[src/rtl/axil_master_arbiter.sv]
// Two-client round-robin arbiter that drives one AXI4-Lite master port.
// One transaction is in flight at a time; every output comes from a flop.
module axil_master_arbiter #(
    parameter int ADDR_WIDTH    = 32,
    parameter int DATA_WIDTH    = 32,
    parameter int ERR_CNT_WIDTH = 8
) (
    input  logic                     clk,
    input  logic                     rst,
    input  logic                     c0_req,
    input  logic                     c0_we,
    input  logic [ADDR_WIDTH-1:0]    c0_addr,
    input  logic [DATA_WIDTH-1:0]    c0_wdata,
    output logic                     c0_done,
    input  logic                     c1_req,
    input  logic                     c1_we,
    input  logic [ADDR_WIDTH-1:0]    c1_addr,
    input  logic [DATA_WIDTH-1:0]    c1_wdata,
    output logic                     c1_done,
    output logic [DATA_WIDTH-1:0]    rsp_rdata,
    output logic [1:0]               rsp_resp,
    output logic [ERR_CNT_WIDTH-1:0] err_cnt,
    output logic [ADDR_WIDTH-1:0]    m_awaddr,
    output logic                     m_awvalid,
    input  logic                     m_awready,
    output logic [DATA_WIDTH-1:0]    m_wdata,
    output logic [DATA_WIDTH/8-1:0]  m_wstrb,
    output logic                     m_wvalid,
    input  logic                     m_wready,
    input  logic [1:0]               m_bresp,
    input  logic                     m_bvalid,
    output logic                     m_bready,
    output logic [ADDR_WIDTH-1:0]    m_araddr,
    output logic                     m_arvalid,
    input  logic                     m_arready,
    input  logic [DATA_WIDTH-1:0]    m_rdata,
    input  logic [1:0]               m_rresp,
    input  logic                     m_rvalid,
    output logic                     m_rready
);

    typedef enum logic [2:0] {
        IDLE, WR_ADDR_DATA, WR_RESP, RD_ADDR, RD_DATA, DONE
    } state_t;

    state_t                   state_q;
    logic                     last_grant_q;
    logic                     gnt_q;
    logic [ADDR_WIDTH-1:0]    addr_q;
    logic [DATA_WIDTH-1:0]    wdata_q;
    logic                     awvalid_q;
    logic                     wvalid_q;
    logic                     bready_q;
    logic                     arvalid_q;
    logic                     rready_q;
    logic                     c0_done_q;
    logic                     c1_done_q;
    logic [DATA_WIDTH-1:0]    rdata_q;
    logic [1:0]               resp_q;
    logic [ERR_CNT_WIDTH-1:0] err_q;

    logic                     pick1_d;
    logic                     sel_we_d;
    logic                     aw_ok_d;
    logic                     w_ok_d;
    logic [1:0]               cap_resp_d;
    logic                     err_inc_d;

    // Arbitration choice, handshake completion and error detection
    always_comb begin
        pick1_d    = c1_req && (!c0_req || !last_grant_q);
        sel_we_d   = pick1_d ? c1_we : c0_we;
        aw_ok_d    = !awvalid_q || m_awready;
        w_ok_d     = !wvalid_q || m_wready;
        cap_resp_d = (state_q == WR_RESP) ? m_bresp : m_rresp;
        err_inc_d  = (cap_resp_d != 2'b00) && (err_q != '1);
    end

    // Transaction sequencer with all outputs registered
    always_ff @(posedge clk or posedge rst) begin
        if (rst) begin
            state_q      <= IDLE;
            last_grant_q <= 1'b1;
            gnt_q        <= 1'b0;
            addr_q       <= '0;
            wdata_q      <= '0;
            awvalid_q    <= 1'b0;
            wvalid_q     <= 1'b0;
            bready_q     <= 1'b0;
            arvalid_q    <= 1'b0;
            rready_q     <= 1'b0;
            c0_done_q    <= 1'b0;
            c1_done_q    <= 1'b0;
            rdata_q      <= '0;
            resp_q       <= 2'b00;
            err_q        <= '0;
        end else begin
            c0_done_q <= 1'b0;
            c1_done_q <= 1'b0;
            unique case (state_q)
                IDLE: begin
                    if (c0_req || c1_req) begin
                        gnt_q        <= pick1_d;
                        last_grant_q <= pick1_d;
                        addr_q       <= pick1_d ? c1_addr : c0_addr;
                        wdata_q      <= pick1_d ? c1_wdata : c0_wdata;
                        if (sel_we_d) begin
                            awvalid_q <= 1'b1;
                            wvalid_q  <= 1'b1;
                            state_q   <= WR_ADDR_DATA;
                        end else begin
                            arvalid_q <= 1'b1;
                            state_q   <= RD_ADDR;
                        end
                    end
                end
                WR_ADDR_DATA: begin
                    if (awvalid_q && m_awready) awvalid_q <= 1'b0;
                    if (wvalid_q && m_wready)   wvalid_q  <= 1'b0;
                    if (aw_ok_d && w_ok_d) begin
                        bready_q <= 1'b1;
                        state_q  <= WR_RESP;
                    end
                end
                WR_RESP: begin
                    if (m_bvalid) begin
                        resp_q    <= m_bresp;
                        bready_q  <= 1'b0;
                        c0_done_q <= !gnt_q;
                        c1_done_q <= gnt_q;
                        if (err_inc_d) err_q <= err_q + ERR_CNT_WIDTH'(1);
                        state_q   <= DONE;
                    end
                end
                RD_ADDR: begin
                    if (m_arready) begin
                        arvalid_q <= 1'b0;
                        rready_q  <= 1'b1;
                        state_q   <= RD_DATA;
                    end
                end
                RD_DATA: begin
                    if (m_rvalid) begin
                        rdata_q   <= m_rdata;
                        resp_q    <= m_rresp;
                        rready_q  <= 1'b0;
                        c0_done_q <= !gnt_q;
                        c1_done_q <= gnt_q;
                        if (err_inc_d) err_q <= err_q + ERR_CNT_WIDTH'(1);
                        state_q   <= DONE;
                    end
                end
                DONE:    state_q <= IDLE;
                default: state_q <= IDLE;
            endcase
        end
    end

    assign c0_done   = c0_done_q;
    assign c1_done   = c1_done_q;
    assign rsp_rdata = rdata_q;
    assign rsp_resp  = resp_q;
    assign err_cnt   = err_q;
    assign m_awaddr  = addr_q;
    assign m_awvalid = awvalid_q;
    assign m_wdata   = wdata_q;
    assign m_wstrb   = '1;
    assign m_wvalid  = wvalid_q;
    assign m_bready  = bready_q;
    assign m_araddr  = addr_q;
    assign m_arvalid = arvalid_q;
    assign m_rready  = rready_q;

endmodule

[config.mk]
export PLATFORM = ihp-sg13g2
export DESIGN_NAME = axil_master_arbiter
export DESIGN_NICKNAME = d
export VERILOG_FILES = /design/src/rtl/axil_master_arbiter.sv
export SDC_FILE = /design/constraint.sdc
export NUM_CORES = 1
export LEC_CHECK = 0
export BUFFER_PORTS_ARGS = -buffer_cell sg13g2_buf_1
export CORE_ASPECT_RATIO = 0.75
export CORE_UTILIZATION = 45
export DETAILED_ROUTE_END_ITERATION = 8
export HOLD_SLACK_MARGIN = 0.05
export PLACE_DENSITY = 0.81
export SLEW_MARGIN = 10
export SYNTH_ARGS = -nofsm -noshare
export SYNTH_HDL_FRONTEND = slang
export SYNTH_SLANG_ARGS = --single-unit
export TNS_END_PERCENT = 5
[constraint.sdc]
create_clock -name clk -period 3.2 [get_ports clk]
set_clock_uncertainty 0.15 [all_clocks]
set_input_delay 0.16 -clock clk [delete_from_list [all_inputs] [get_ports clk]]
set_output_delay 0.16 -clock clk [all_outputs]
set_load 0.02 [all_outputs]
==> out/metrics.yaml, run 1 <==
outcome:
  run_status: "finished, violations left"
  violations: "max-fanout violations"
die:
  dieArea_sq_um: 32600
  dieWidth_microns: 203
  start_util_pct: 47.0
  row_count: 32
  io_pins: 324
  core_sq_um: 20200
  die_y_microns: 161
  n_tap_cell: 0
global_routing:
  grt_max_degree: 17
  antenna_found_initial: 0
  grt_pass1_vias: 6286
  grt_pass1_wl_microns: 51100
  grtUsageTotal_pct: 14.1
  grt_overflow_total: 0
drt:
  drt_iter0_drc: 477
  route.antenna.remaining_nets: 0
  wl_metal3_microns: 13800
  totalWireLength_microns: 34600
  num_vias: 6282
  vias_per_cell: 6.02
  wl_metal4_microns: 2310
  routedWlPerCell_microns: 33.1
  wl_metal2_microns: 18300
  drt_pre_antenna_iters: 5
  drc: 0
placed_design:
  dp_cells: 810
  portBuffers: 319
  place_area_sq_um: 11700
  dpl.hpwl_microns: 20200
  pre_cts_slack_ps: 1340
  gp_congestion: 0.613
layout:
  final_common_cell: "buf_1"
  final_area_sq_um: 16100
  diodes: 0
  drive_gt1_share_pct: 5.27
  final_cell_mix: "buf_1 (373), dlygate4sd3_1 (175), nand2_1 (134), dfrbpq_1 (118), a22oi_1 (67)"
  num-nets-final: 1211
  utilization_pct: 79.6
  fillers: 681
  stdcell_count: 1044
  syn_to_final_growth_pct: 69.4
critical_path:
  endpoint_kind: "register"
  reg2reg_to: "m_araddr[7]"
  reg2reg_from: "state_q[1]"
  reg2regPathDepth: 8
  path_max_fanout: 8
  cp-start-kind: "register"
  r2r_slack_ps: 890
  required_ps: 3290
  critPathArrivalTime_ps: 2410
  worstSetupPathType: "reg -> reg"
synthesis:
  postSynthCellCount: 499
  ys_warn_count: 1
  synth_area_sq_um: 9490
  seq_area_frac_synth_pct: 60.9
  netlist.area_leader.share_pct: 60.9
  yosys-top-cells-area: "dfrbpq_1 (61%), nand2_1 (10%), mux2_1 (7.8%)"
  yosysUniqueCellTypes: 29
  synth_top_cell_by_area: "dfrbpq_1"
  avgSynthCellArea_sq_um: 19.0
  synth_seq_cells: 118
pwr:
  pwr-share-clk_pct: 26.0
  p_int_mw: 5.77
  ir_worst_vdd_mv: 6.80
  p_switching_mw: 2.32
  p_per_area_nw_per_um2: 503
  p_leak_nw: 441
  seq_power_share_pct: 40.3
  p_comb_share_pct: 33.7
  sw_frac_of_total_pct: 28.7
  p_total_mw: 8.09
clocking:
  cts_root_buf: "buf_8"
  numCtsBuffers: 49
  cts_setup_buffers: 0
  h-tree-depth: 5
  insertion_delay_ps: 370
  clockBufferDepth: 3
  cts.sinks: 118
  ctsResizeCount: 0
  cts_tree: "done"
  path_clk_slew_ps: 30
sta:
  fin_crit_ps: 2310
  post-route-period-util_pct: 72.2
  rsz0062_at_grt: "no"
  hold_viol: 0
  fmax_ghz: 0.433
  tns_ps: 0
  drv_fanout: 1
  finalSetupViolCount: 0
  drv_slew: 0
  fin_hold_ws_ps: 100
  tightest_slew_ps: 445
  maxSlewHeadroom_pct: 82.3
  layout_setup_ws_ps: 889
hold_path:
  hold_path_end: "c0_done"
  min_path_type: "reg -> reg"
  min-delay-start: "gnt_q"
  hold_path_depth: 1
run:
  max-cap-violations: 0
-- worst max path at each step --
stage | startpoint | endpoint | slack [ps]
detailed placement | state_q[1] | m_araddr[12] | 1340
floorplan | rst | c0_done | 660
finish | state_q[1] | m_araddr[7] | 890
global placement | state_q[1] | m_araddr[0] | 1390
CTS | state_q[1] | m_araddr[12] | 970
global route | state_q[2] | m_araddr[5] | 700
-- kinds of logic after synthesis --
kind of cell              synth area share, %
other                                  0.0765
DFF                                      60.9
muxes                                    7.84
xor gates and xnor gates                0.612
buffers and inverters                    6.60
and+or+nand+nor                          14.5
AOI/OAI and AO/OA                        9.46
-- worst max-delay path, cell delays in order (launching register included) --
cell,delay (ps)
dfrbpq_1,200
nor3_2,130
o21ai_1,250
nor2_1,410
buf_1,270
buf_1,220
nand2_1,120
nand2_1,70
dlygate4sd3_1,370
-- sequential cells by signal (all words and copies together) (netlist names) --
name and flops:
rsp_rdata 32, m_araddr 32, m_awvalid 1, m_wdata 32
c1_done 1, err_cnt 8, m_arvalid 1, rsp_resp 2
c0_done 1, m_wvalid 1, gnt_q 1, state_q 3
m_rready 1, m_bready 1, last_grant_q 1
-- power by group through the flow --
stage,logic (mW),registers (mW),clock network (mW)
finish,2.72,3.26,2.11
global placement,1.85,3.20,0
global route,2.91,3.31,2.19
CTS,2.58,3.21,2.08
detailed placement,1.88,3.21,0
floorplan,0.925,3.53,0
-- repair_timing --
| item | in CTS | in global routing |
|---|---|---|
| setup endpoints to repair | 0 | 0 |
| hold endpoints to repair | 111 | 0 |
| hold buffers | 175 | 0 |
-- Yosys cell counts --
cell      instances
a21o_1            3
a21oi_1           6
a21oi_2           1
a22oi_1          67
and2_1            2
and3_1            2
and3_2            2
buf_1            42
buf_2            21
buf_8             3
dfrbpq_1        118
inv_1            11
mux2_1           41
nand2_1         134
nand2b_1          5
nand3_1           5
nand3b_1          2
nand4_1           4
nor2_1            6
nor2b_1           3
nor2b_2           1
nor3_1            3
nor3_2            1
nor4_1            1
o21ai_1           7
or2_1             2
or4_1             1
tiehi             1
xnor2_1           4
-- final cells by class --
cell class,count,area (sq um),share of cell area (%)
Sequential cell,118,5780,36.0
Inverter,11,59.9,0.372
Tie cell,4,29.0,0.181
Clock inverter,10,54.4,0.339
Timing Repair Buffer,549,5570,34.7
Clock buffer,49,1500,9.36
Multi-Input combinational cell,303,3070,19.1
-- layer usage --
metal	up-vias	global-route usage (%)	part of all wire, %
Metal2	3016	38.3	53
Metal1	2863	-	-
Metal4	16	1.05	6.7
Metal5	-	0.288	0.59
Metal3	387	19.2	40
(Power assumes the default switching activity.)
==> run 2, diff against run 1 <==
--- a/config.mk
+++ b/config.mk
@@ -5,12 +5,13 @@
 export SDC_FILE = /design/constraint.sdc
 export NUM_CORES = 1
 export LEC_CHECK = 0
+export ABC_AREA = 1
 export BUFFER_PORTS_ARGS = -buffer_cell sg13g2_buf_1
 export CORE_ASPECT_RATIO = 0.75
-export CORE_UTILIZATION = 45
+export CORE_UTILIZATION = 42
 export DETAILED_ROUTE_END_ITERATION = 8
 export HOLD_SLACK_MARGIN = 0.05
-export PLACE_DENSITY = 0.81
+export PLACE_DENSITY = 0.78
 export SLEW_MARGIN = 10
 export SYNTH_ARGS = -nofsm -noshare
 export SYNTH_HDL_FRONTEND = slang
==> constraint.sdc (replaced) <==
create_clock -name clk -period 2.1 [get_ports clk]
set_clock_uncertainty 0.15 [all_clocks]
set_input_delay 0.105 -clock clk [delete_from_list [all_inputs] [get_ports clk]]
set_output_delay 0.105 -clock clk [all_outputs]
set_load 0.02 [all_outputs]
==> run 2 against run 1 <==
The run still ends with max-fanout violations unresolved. Critical path type is now in -> reg. Register-to-register slack worse by 830 ps. Largest power group unchanged. Total power is 55% higher. Count of clock-buffer cells in the layout stayed put. Utilization is 7.0 points lower. Critical path depth is 3 higher. Clock power is 50% higher. Sequential share of layout area is 0.96 points lower. Largest cell class unchanged. Wire length is 2.8% lower.
==> out/metrics.yaml, run 2 <==
global_routing:
  grt_max_degree: 17  # unchanged
  grt_overflow_total: 0  # unchanged
  grt_pass1_wl_microns: 49800  # -2.6%
  grt_pass1_vias: 6432  # +2.3%
  antenna_found_initial: 0  # unchanged
  grtUsageTotal_pct: 12.4  # -1.7 points
drt:
  dr.max_layer_used: "Metal5"
  wl_metal2_microns: 18000  # -1.7%
  wl_metal3_microns: 13300  # -3.4%
  routedWlPerCell_microns: 30.2  # -8.9%
  drc: 0  # unchanged
  wl_metal4_microns: 2290  # -0.56%
  num_vias: 6356  # +1.2%
  drt_iter0_drc: 574  # +20%
  vias_per_cell: 5.71  # -5.2%
  drt_pre_antenna_iters: 4  # -1
  totalWireLength_microns: 33600  # -2.8%
  route.antenna.remaining_nets: 0  # unchanged
synthesis:
  yosysUniqueCellTypes: 29  # unchanged
  synth.most_common_cell: "dfrbpq_1"
  ys_warn_count: 1  # unchanged
  netlist.area_leader.share_pct: 58.1  # -2.8 points
  ys.flop_type: "dfrbpq_1"
  yosys-top-cells-area: "dfrbpq_1 (58%), a22oi_1 (7.0%), o21ai_1 (6.5%)"
  synth_top_cell_by_area: "dfrbpq_1"
  seq_area_frac_synth_pct: 58.1  # -2.8 points
  synth_area_sq_um: 9950  # +4.9%
  synth_seq_cells: 118  # unchanged
  avgSynthCellArea_sq_um: 17.8  # -6.4%
  synthTopCellsByCount: "dfrbpq_1 (118), inv_1 (88), o21ai_1 (71)"
  postSynthCellCount: 559  # +12%
pwr:
  seq_power_share_pct: 39.9  # -0.4 points
  p_leak_nw: 569  # +29%
  sw_frac_of_total_pct: 29.0  # +0.31 points
  p_total_mw: 12.5  # +55%
  pwr-share-clk_pct: 25.3  # -0.7 points
  p_switching_mw: 3.63  # +57%
  p_comb_share_pct: 34.8  # +1.1 points
  p_per_area_nw_per_um2: 759  # +51%
  p_int_mw: 8.90  # +54%
  ir_worst_vdd_mv: 9.66  # +42%
sta:
  fin_hold_ws_ps: 80.3  # -19.7 ps
  drv_fanout: 1  # unchanged
  finalSetupViolCount: 0  # unchanged
  maxSlewHeadroom_pct: 88.7  # +6.4 points
  rsz0062_at_grt: "yes"
  post-route-period-util_pct: 97.3
  fin_crit_ps: 2040
  tightest_slew_ps: 284  # -161 ps
  drv_slew: 0  # unchanged
  fmax_ghz: 0.489
  hold_viol: 0  # unchanged
critical_path:
  cp-start-kind: "input port"
  reg2reg_from: "last_grant_q"
  endpoint_kind: "register"
  path_max_fanout: 8  # unchanged
  startpoint: "c1_req"
  worstSetupPathType: "in -> reg"
  critPathArrivalTime_ps: 2140  # -270 ps
  required_ps: 2190  # -1100 ps
placed_design:
  dp_cells: 873  # +7.8%
  dpl.hpwl_microns: 21500  # +6.1%
  gp_congestion: 0.626  # +2.0%
  place_area_sq_um: 12000  # +3.0%
  portBuffers: 319  # unchanged
clocking:
  h-tree-depth: 5  # unchanged
  clockBufferDepth: 3  # unchanged
  cts.sinks: 118  # unchanged
  numCtsBuffers: 49  # unchanged
  insertion_delay_ps: 360  # about the same
  cts_tree: "done"
  cts_root_buf: "buf_8"
  path_clk_slew_ps: 20  # about the same
layout:
  syn_to_final_growth_pct: 66.0
  stdcell_count: 1114  # +6.7%
  final_area_sq_um: 16500  # +2.7%
  final_cell_mix: "buf_1 (371), dlygate4sd3_1 (179), dfrbpq_1 (118), inv_1 (97), o21ai_1 (71)"
  num-nets-final: 1281  # +5.8%
  diodes: 0  # unchanged
  drive_gt1_share_pct: 7.00  # +1.7 points
  final_common_cell: "buf_1"
die:
  core_sq_um: 22800  # +13%
  start_util_pct: 43.7  # -3.2 points
  row_count: 34  # +6.3%
  dieArea_sq_um: 35800  # +9.9%
  n_tap_cell: 0  # unchanged
  die_y_microns: 168  # +4.7%
  io_pins: 324  # unchanged
  dieWidth_microns: 213  # +5.0%
run:
  max-cap-violations: 0  # unchanged
hold_path:
  min-delay-start: "c0_req"
  min_path_type: "in -> reg"
outcome:
  run_status: "finished, violations left"
  violations: "max-fanout violations"
## run 2: changes by cell type in the layout (fill, tap and decap cells not counted), moves of 4 or more
| cell | change |
|---|---|
| buf_2 | +8 |
| dlygate4sd3_1 | +4 |
| inv_1 | +76 |
| inv_2 | +4 |
| mux2_1 | -9 |
| nand2_1 | -76 |
| nor2_1 | +6 |
| nor2_2 | +7 |
| o21ai_1 | +64 |
## run 2: what timing repair did
item	in CTS	in global routing
endpoints found under the hold margin	117	2
gates resized for setup	0	4
setup buffers	0	3
endpoints found under the setup margin	0	17
hold buffers	178	1
## run 2: kinds of logic after synthesis
| logic type | count (synthesis) | synth area share, % |
|---|---|---|
| xor+xnor | 6 | 0.875 |
| simple gates | 102 | 8.61 |
| other cells | 1 | 0.0730 |
| compound gates | 142 | 14.2 |
| buf+inv | 158 | 12.3 |
| flops | 118 | 58.1 |
| mux | 32 | 5.84 |
## run 2: final cells by class
type / instances / area (sq um)
repair buffers: 559 / 5700
fillers: 911 / 6250
clock inverters: 10 / 54.4
inverters: 92 / 513
flip-flops and latches: 118 / 5780
clock buffers: 49 / 1500
tie cells: 4 / 29.0
multi-input cells: 282 / 2940
## run 2: per-stage QoR
| step | utilization, % | setup TNS (ps) | worst slack (ps) |
|---|---|---|---|
| 2_1_floorplan | - | 0 | 603 |
| 3_3_place_gp | 52.7 | 0 | 579 |
| 3_5_place_dp | 52.7 | 0 | 498 |
| 4_1_cts | 72.3 | 0 | 115 |
| 5_1_grt | 72.5 | -22.9 | -17.5 |
| 6_report | 72.5 | 0 | 55.7 |
## run 2: path summary, 6_finish.rpt
path	to	slack, ps	cells after the start
max in group asynchronous	err_cnt[2]	870	6
worst min register to register	c0_done	130	1
min in group asynchronous	m_wdata[18]	430	4
worst max-delay path	m_araddr[12]	60	11
worst min-delay path	gnt_q	80	4
worst max register to register	m_araddr[12]	60	9
## run 2: power by group through the flow
stage               clock [mW]  combinational (mW)  sequential, mW
floorplan                    0                1.64            5.40
global placement             0                2.97            4.94
global route              3.31                4.66            5.07
finish                    3.17                4.36            5.00
detailed placement           0                3.04            4.95
CTS                       3.18                4.16            4.95
## run 2: metal layers
metal   up-vias  track usage [%]
Metal1     3014                -
Metal2     2987             33.5
Metal3      347             17.0
Metal4        8            0.990
Metal5        -                0
## run 2: worst max-delay path, stage by stage
cell           delay [ps]
dlygate4sd3_1         360
buf_1                 100
inv_1                  40
a21oi_1                80
dlygate4sd3_1         400
nor2_2                 40
inv_2                  90
buf_1                 190
buf_1                 200
o21ai_1               110
dlygate4sd3_1         400
==> run 3, diff against run 2 <==
--- a/config.mk
+++ b/config.mk
@@ -7,11 +7,14 @@
 export LEC_CHECK = 0
 export ABC_AREA = 1
 export BUFFER_PORTS_ARGS = -buffer_cell sg13g2_buf_1
+export CELL_PAD_IN_SITES_DETAIL_PLACEMENT = 1
+export CELL_PAD_IN_SITES_GLOBAL_PLACEMENT = 2
 export CORE_ASPECT_RATIO = 0.75
-export CORE_UTILIZATION = 42
+export CORE_UTILIZATION = 26
 export DETAILED_ROUTE_END_ITERATION = 8
 export HOLD_SLACK_MARGIN = 0.05
-export PLACE_DENSITY = 0.78
+export PLACE_DENSITY_LB_ADDON = 0.1
+export SKIP_LAST_GASP = 1
 export SLEW_MARGIN = 10
 export SYNTH_ARGS = -nofsm -noshare
 export SYNTH_HDL_FRONTEND = slang
==> run 3 against run 2 <==
The flow still finishes with violations (max-fanout violations). First-iteration DRC count down 65%. Non-clock buffer count down 1. Wire length up 1.5%. Total power down 1.6%. Worst hold slack better by 1.4 ps. Cell count about the same. Worst setup slack better by 100 ps. Critical endpoint is now m_araddr[5]. Largest cell class unchanged. Highest routed layer is now Metal4.
==> out/metrics.yaml, run 3 (same netlist as run 2, synthesis figures left out) <==
critical_path:
  critPathArrivalTime_ps: 2030  # -110 ps
  endpoint_kind: "register"
  required_ps: 2190  # about the same
  crit_top_cell: "buf_1"
  cp-start-kind: "register"
  critPathBufInv: 4  # -4
  max_stage_delay_ps: 390  # about the same
  worstSetupPathType: "reg -> reg"
  slowest_stage: "dlygate4sd3_1"
  crit_chain: "nor3_2, nand2b_2, buf_1, buf_1, buf_1, a22oi_1, o21ai_1, dlygate4sd3_1"
  path_max_fanout: 8  # unchanged
  cp_top_family: "buffers and inverters"
drt:
  dr.max_layer_used: "Metal4"
  drc: 0  # unchanged
  drt_pre_antenna_iters: 4  # unchanged
  drt_iter0_drc: 203  # -65%
  wl_metal3_microns: 14500  # +8.8%
  vias_per_cell: 5.11  # -10%
  wl_metal2_microns: 19200  # +6.5%
  num_vias: 5689  # -10%
  routedWlPerCell_microns: 30.6  # +1.5%
  route.antenna.remaining_nets: 0  # unchanged
  wl_metal4_microns: 477  # -79%
  totalWireLength_microns: 34100  # +1.5%
run:
  max-cap-violations: 0  # unchanged
global_routing:
  grt_overflow_total: 0  # unchanged
  grt_pass1_wl_microns: 50200  # +0.71%
  grtUsageTotal_pct: 8.37  # -4.0 points
  grt_pass1_vias: 6463  # +0.48%
  grt_max_degree: 17  # unchanged
  antenna_found_initial: 0  # unchanged
sta:
  finalSetupViolCount: 0  # unchanged
  maxSlewHeadroom_pct: 87.9  # -0.78 points
  fin_crit_ps: 1940  # -105 ps
  fin_hold_ws_ps: 81.7  # +1.36 ps
  tns_ps: 0  # unchanged
  tightest_slew_ps: 304  # +19.6 ps
  hold_viol: 0  # unchanged
  drv_slew: 0  # unchanged
  post-route-period-util_pct: 92.4  # -5.0 points
  rsz0062_at_grt: "no"
  drv_fanout: 1  # unchanged
  fmax_ghz: 0.516  # +5.4%
layout:
  diodes: 0  # unchanged
  drive_gt1_share_pct: 6.92  # -0.084 points
  final_cell_mix: "buf_1 (372), dlygate4sd3_1 (178), dfrbpq_1 (118), inv_1 (97), o21ai_1 (71)"
  final_area_sq_um: 16500  # about the same
  fillers: 2593  # +180%
  num-nets-final: 1280  # -0.078%
  stdcell_count: 1113  # -0.090%
  final_common_cell: "buf_1"
  syn_to_final_growth_pct: 65.9  # about the same
pwr:
  sw_frac_of_total_pct: 28.5  # -0.49 points
  pwr-share-clk_pct: 25.8  # +0.5 points
  seq_power_share_pct: 40.2  # +0.3 points
  p_int_mw: 8.82  # -0.91%
  p_leak_nw: 1350  # +140%
  p_per_area_nw_per_um2: 747  # -1.6%
  ir_worst_vdd_mv: 10.1  # +4.6%
  p_comb_share_pct: 34.0  # -0.8 points
  p_total_mw: 12.3  # -1.6%
  p_switching_mw: 3.51  # -3.2%
die:
  dieArea_sq_um: 53300  # +49%
  row_count: 44  # +29%
  start_util_pct: 26.5  # -17 points
  n_tap_cell: 0  # unchanged
  dieWidth_microns: 261  # +23%
  io_pins: 324  # unchanged
  die_y_microns: 204  # +21%
  core_sq_um: 37500  # +65%
clocking:
  cts_setup_buffers: 0  # unchanged
  h-tree-depth: 5  # unchanged
  cts.sinks: 118  # unchanged
  cts_tree: "done"
  path_clk_slew_ps: 30  # about the same
  clockBufferDepth: 3  # unchanged
  insertion_delay_ps: 370  # about the same
  cts_root_buf: "buf_8"
  numCtsBuffers: 49  # unchanged
hold_path:
  min_path_type: "in -> reg"
outcome:
  violations: "max-fanout violations"
  run_status: "finished, violations left"
placed_design:
  gp_congestion: 0.628  # +0.42%
  portBuffers: 319  # unchanged
  dpl.hpwl_microns: 26200  # +22%
  place_area_sq_um: 12000  # +0.35%
  dp_cells: 876  # +0.34%
[run 3: cell types whose count changed in the layout (fill, tap and decap cells not counted), sizes merged]
cell / previous run / this run
dlygate4sd3: 179 / 178
[run 3: final timing paths]
kind                                 start      endpoint  slack, ps  cells after the start
worst max register to register  state_q[2]   m_araddr[5]        160                      8
worst min-delay path            m_rresp[0]    err_cnt[7]         80                      7
worst min register to register    m_bready      m_bready        140                      2
max in group asynchronous              rst  rsp_rdata[3]        870                      6
min in group asynchronous              rst   m_araddr[5]        230                      3
worst max-delay path            state_q[2]   m_araddr[5]        160                      8
[run 3: final cells by class]
cell class	count	area, sq um	share of cell area, %
inverters	92	513	3.11
multi-input cells	282	2940	17.8
clock buffers	49	1500	9.11
repair buffers	558	5690	34.5
tie cells	4	29.0	0.176
flip-flops and latches	118	5780	35.0
clock inverters	10	54.4	0.330
[run 3: tightest hold or removal path, cell delays in order]
cell	delay, ps
buf_1	50
inv_1	40
nand2_1	60
nand2b_1	90
nand2_1	50
nor2_2	50
a21o_1	110
[run 3: stage by stage]
stage	util (%)	worst slack [ps]
final	44.0	160
after global routing	44.0	16.5
after CTS	44.0	77.4
after detailed placement	32.1	337
after global placement	32.1	572
after floorplan	-	603
[run 3: metal layers]
layer	GRT usage, %	vias to the layer above
Metal3	12.8	50
Metal5	0	-
Metal1	-	3003
Metal4	0.131	0
Metal2	21.5	2636
[run 3: repair_timing]
| action | in CTS | in global routing |
|---|---|---|
| gates resized for setup | 0 | 0 |
| hold endpoints to repair | 118 | 0 |
| setup endpoints to repair | 0 | 1 |
| hold buffers | 179 | 0 |
[run 3: power by group through the flow]
stage	combinational [mW]	clock, mW	sequential, mW
2_1_floorplan	1.64	0	5.40
3_3_place_gp	3.12	0	4.95
3_5_place_dp	3.16	0	4.97
4_1_cts	4.19	3.23	4.96
5_1_grt	4.54	3.35	5.05
6_report	4.19	3.18	4.96
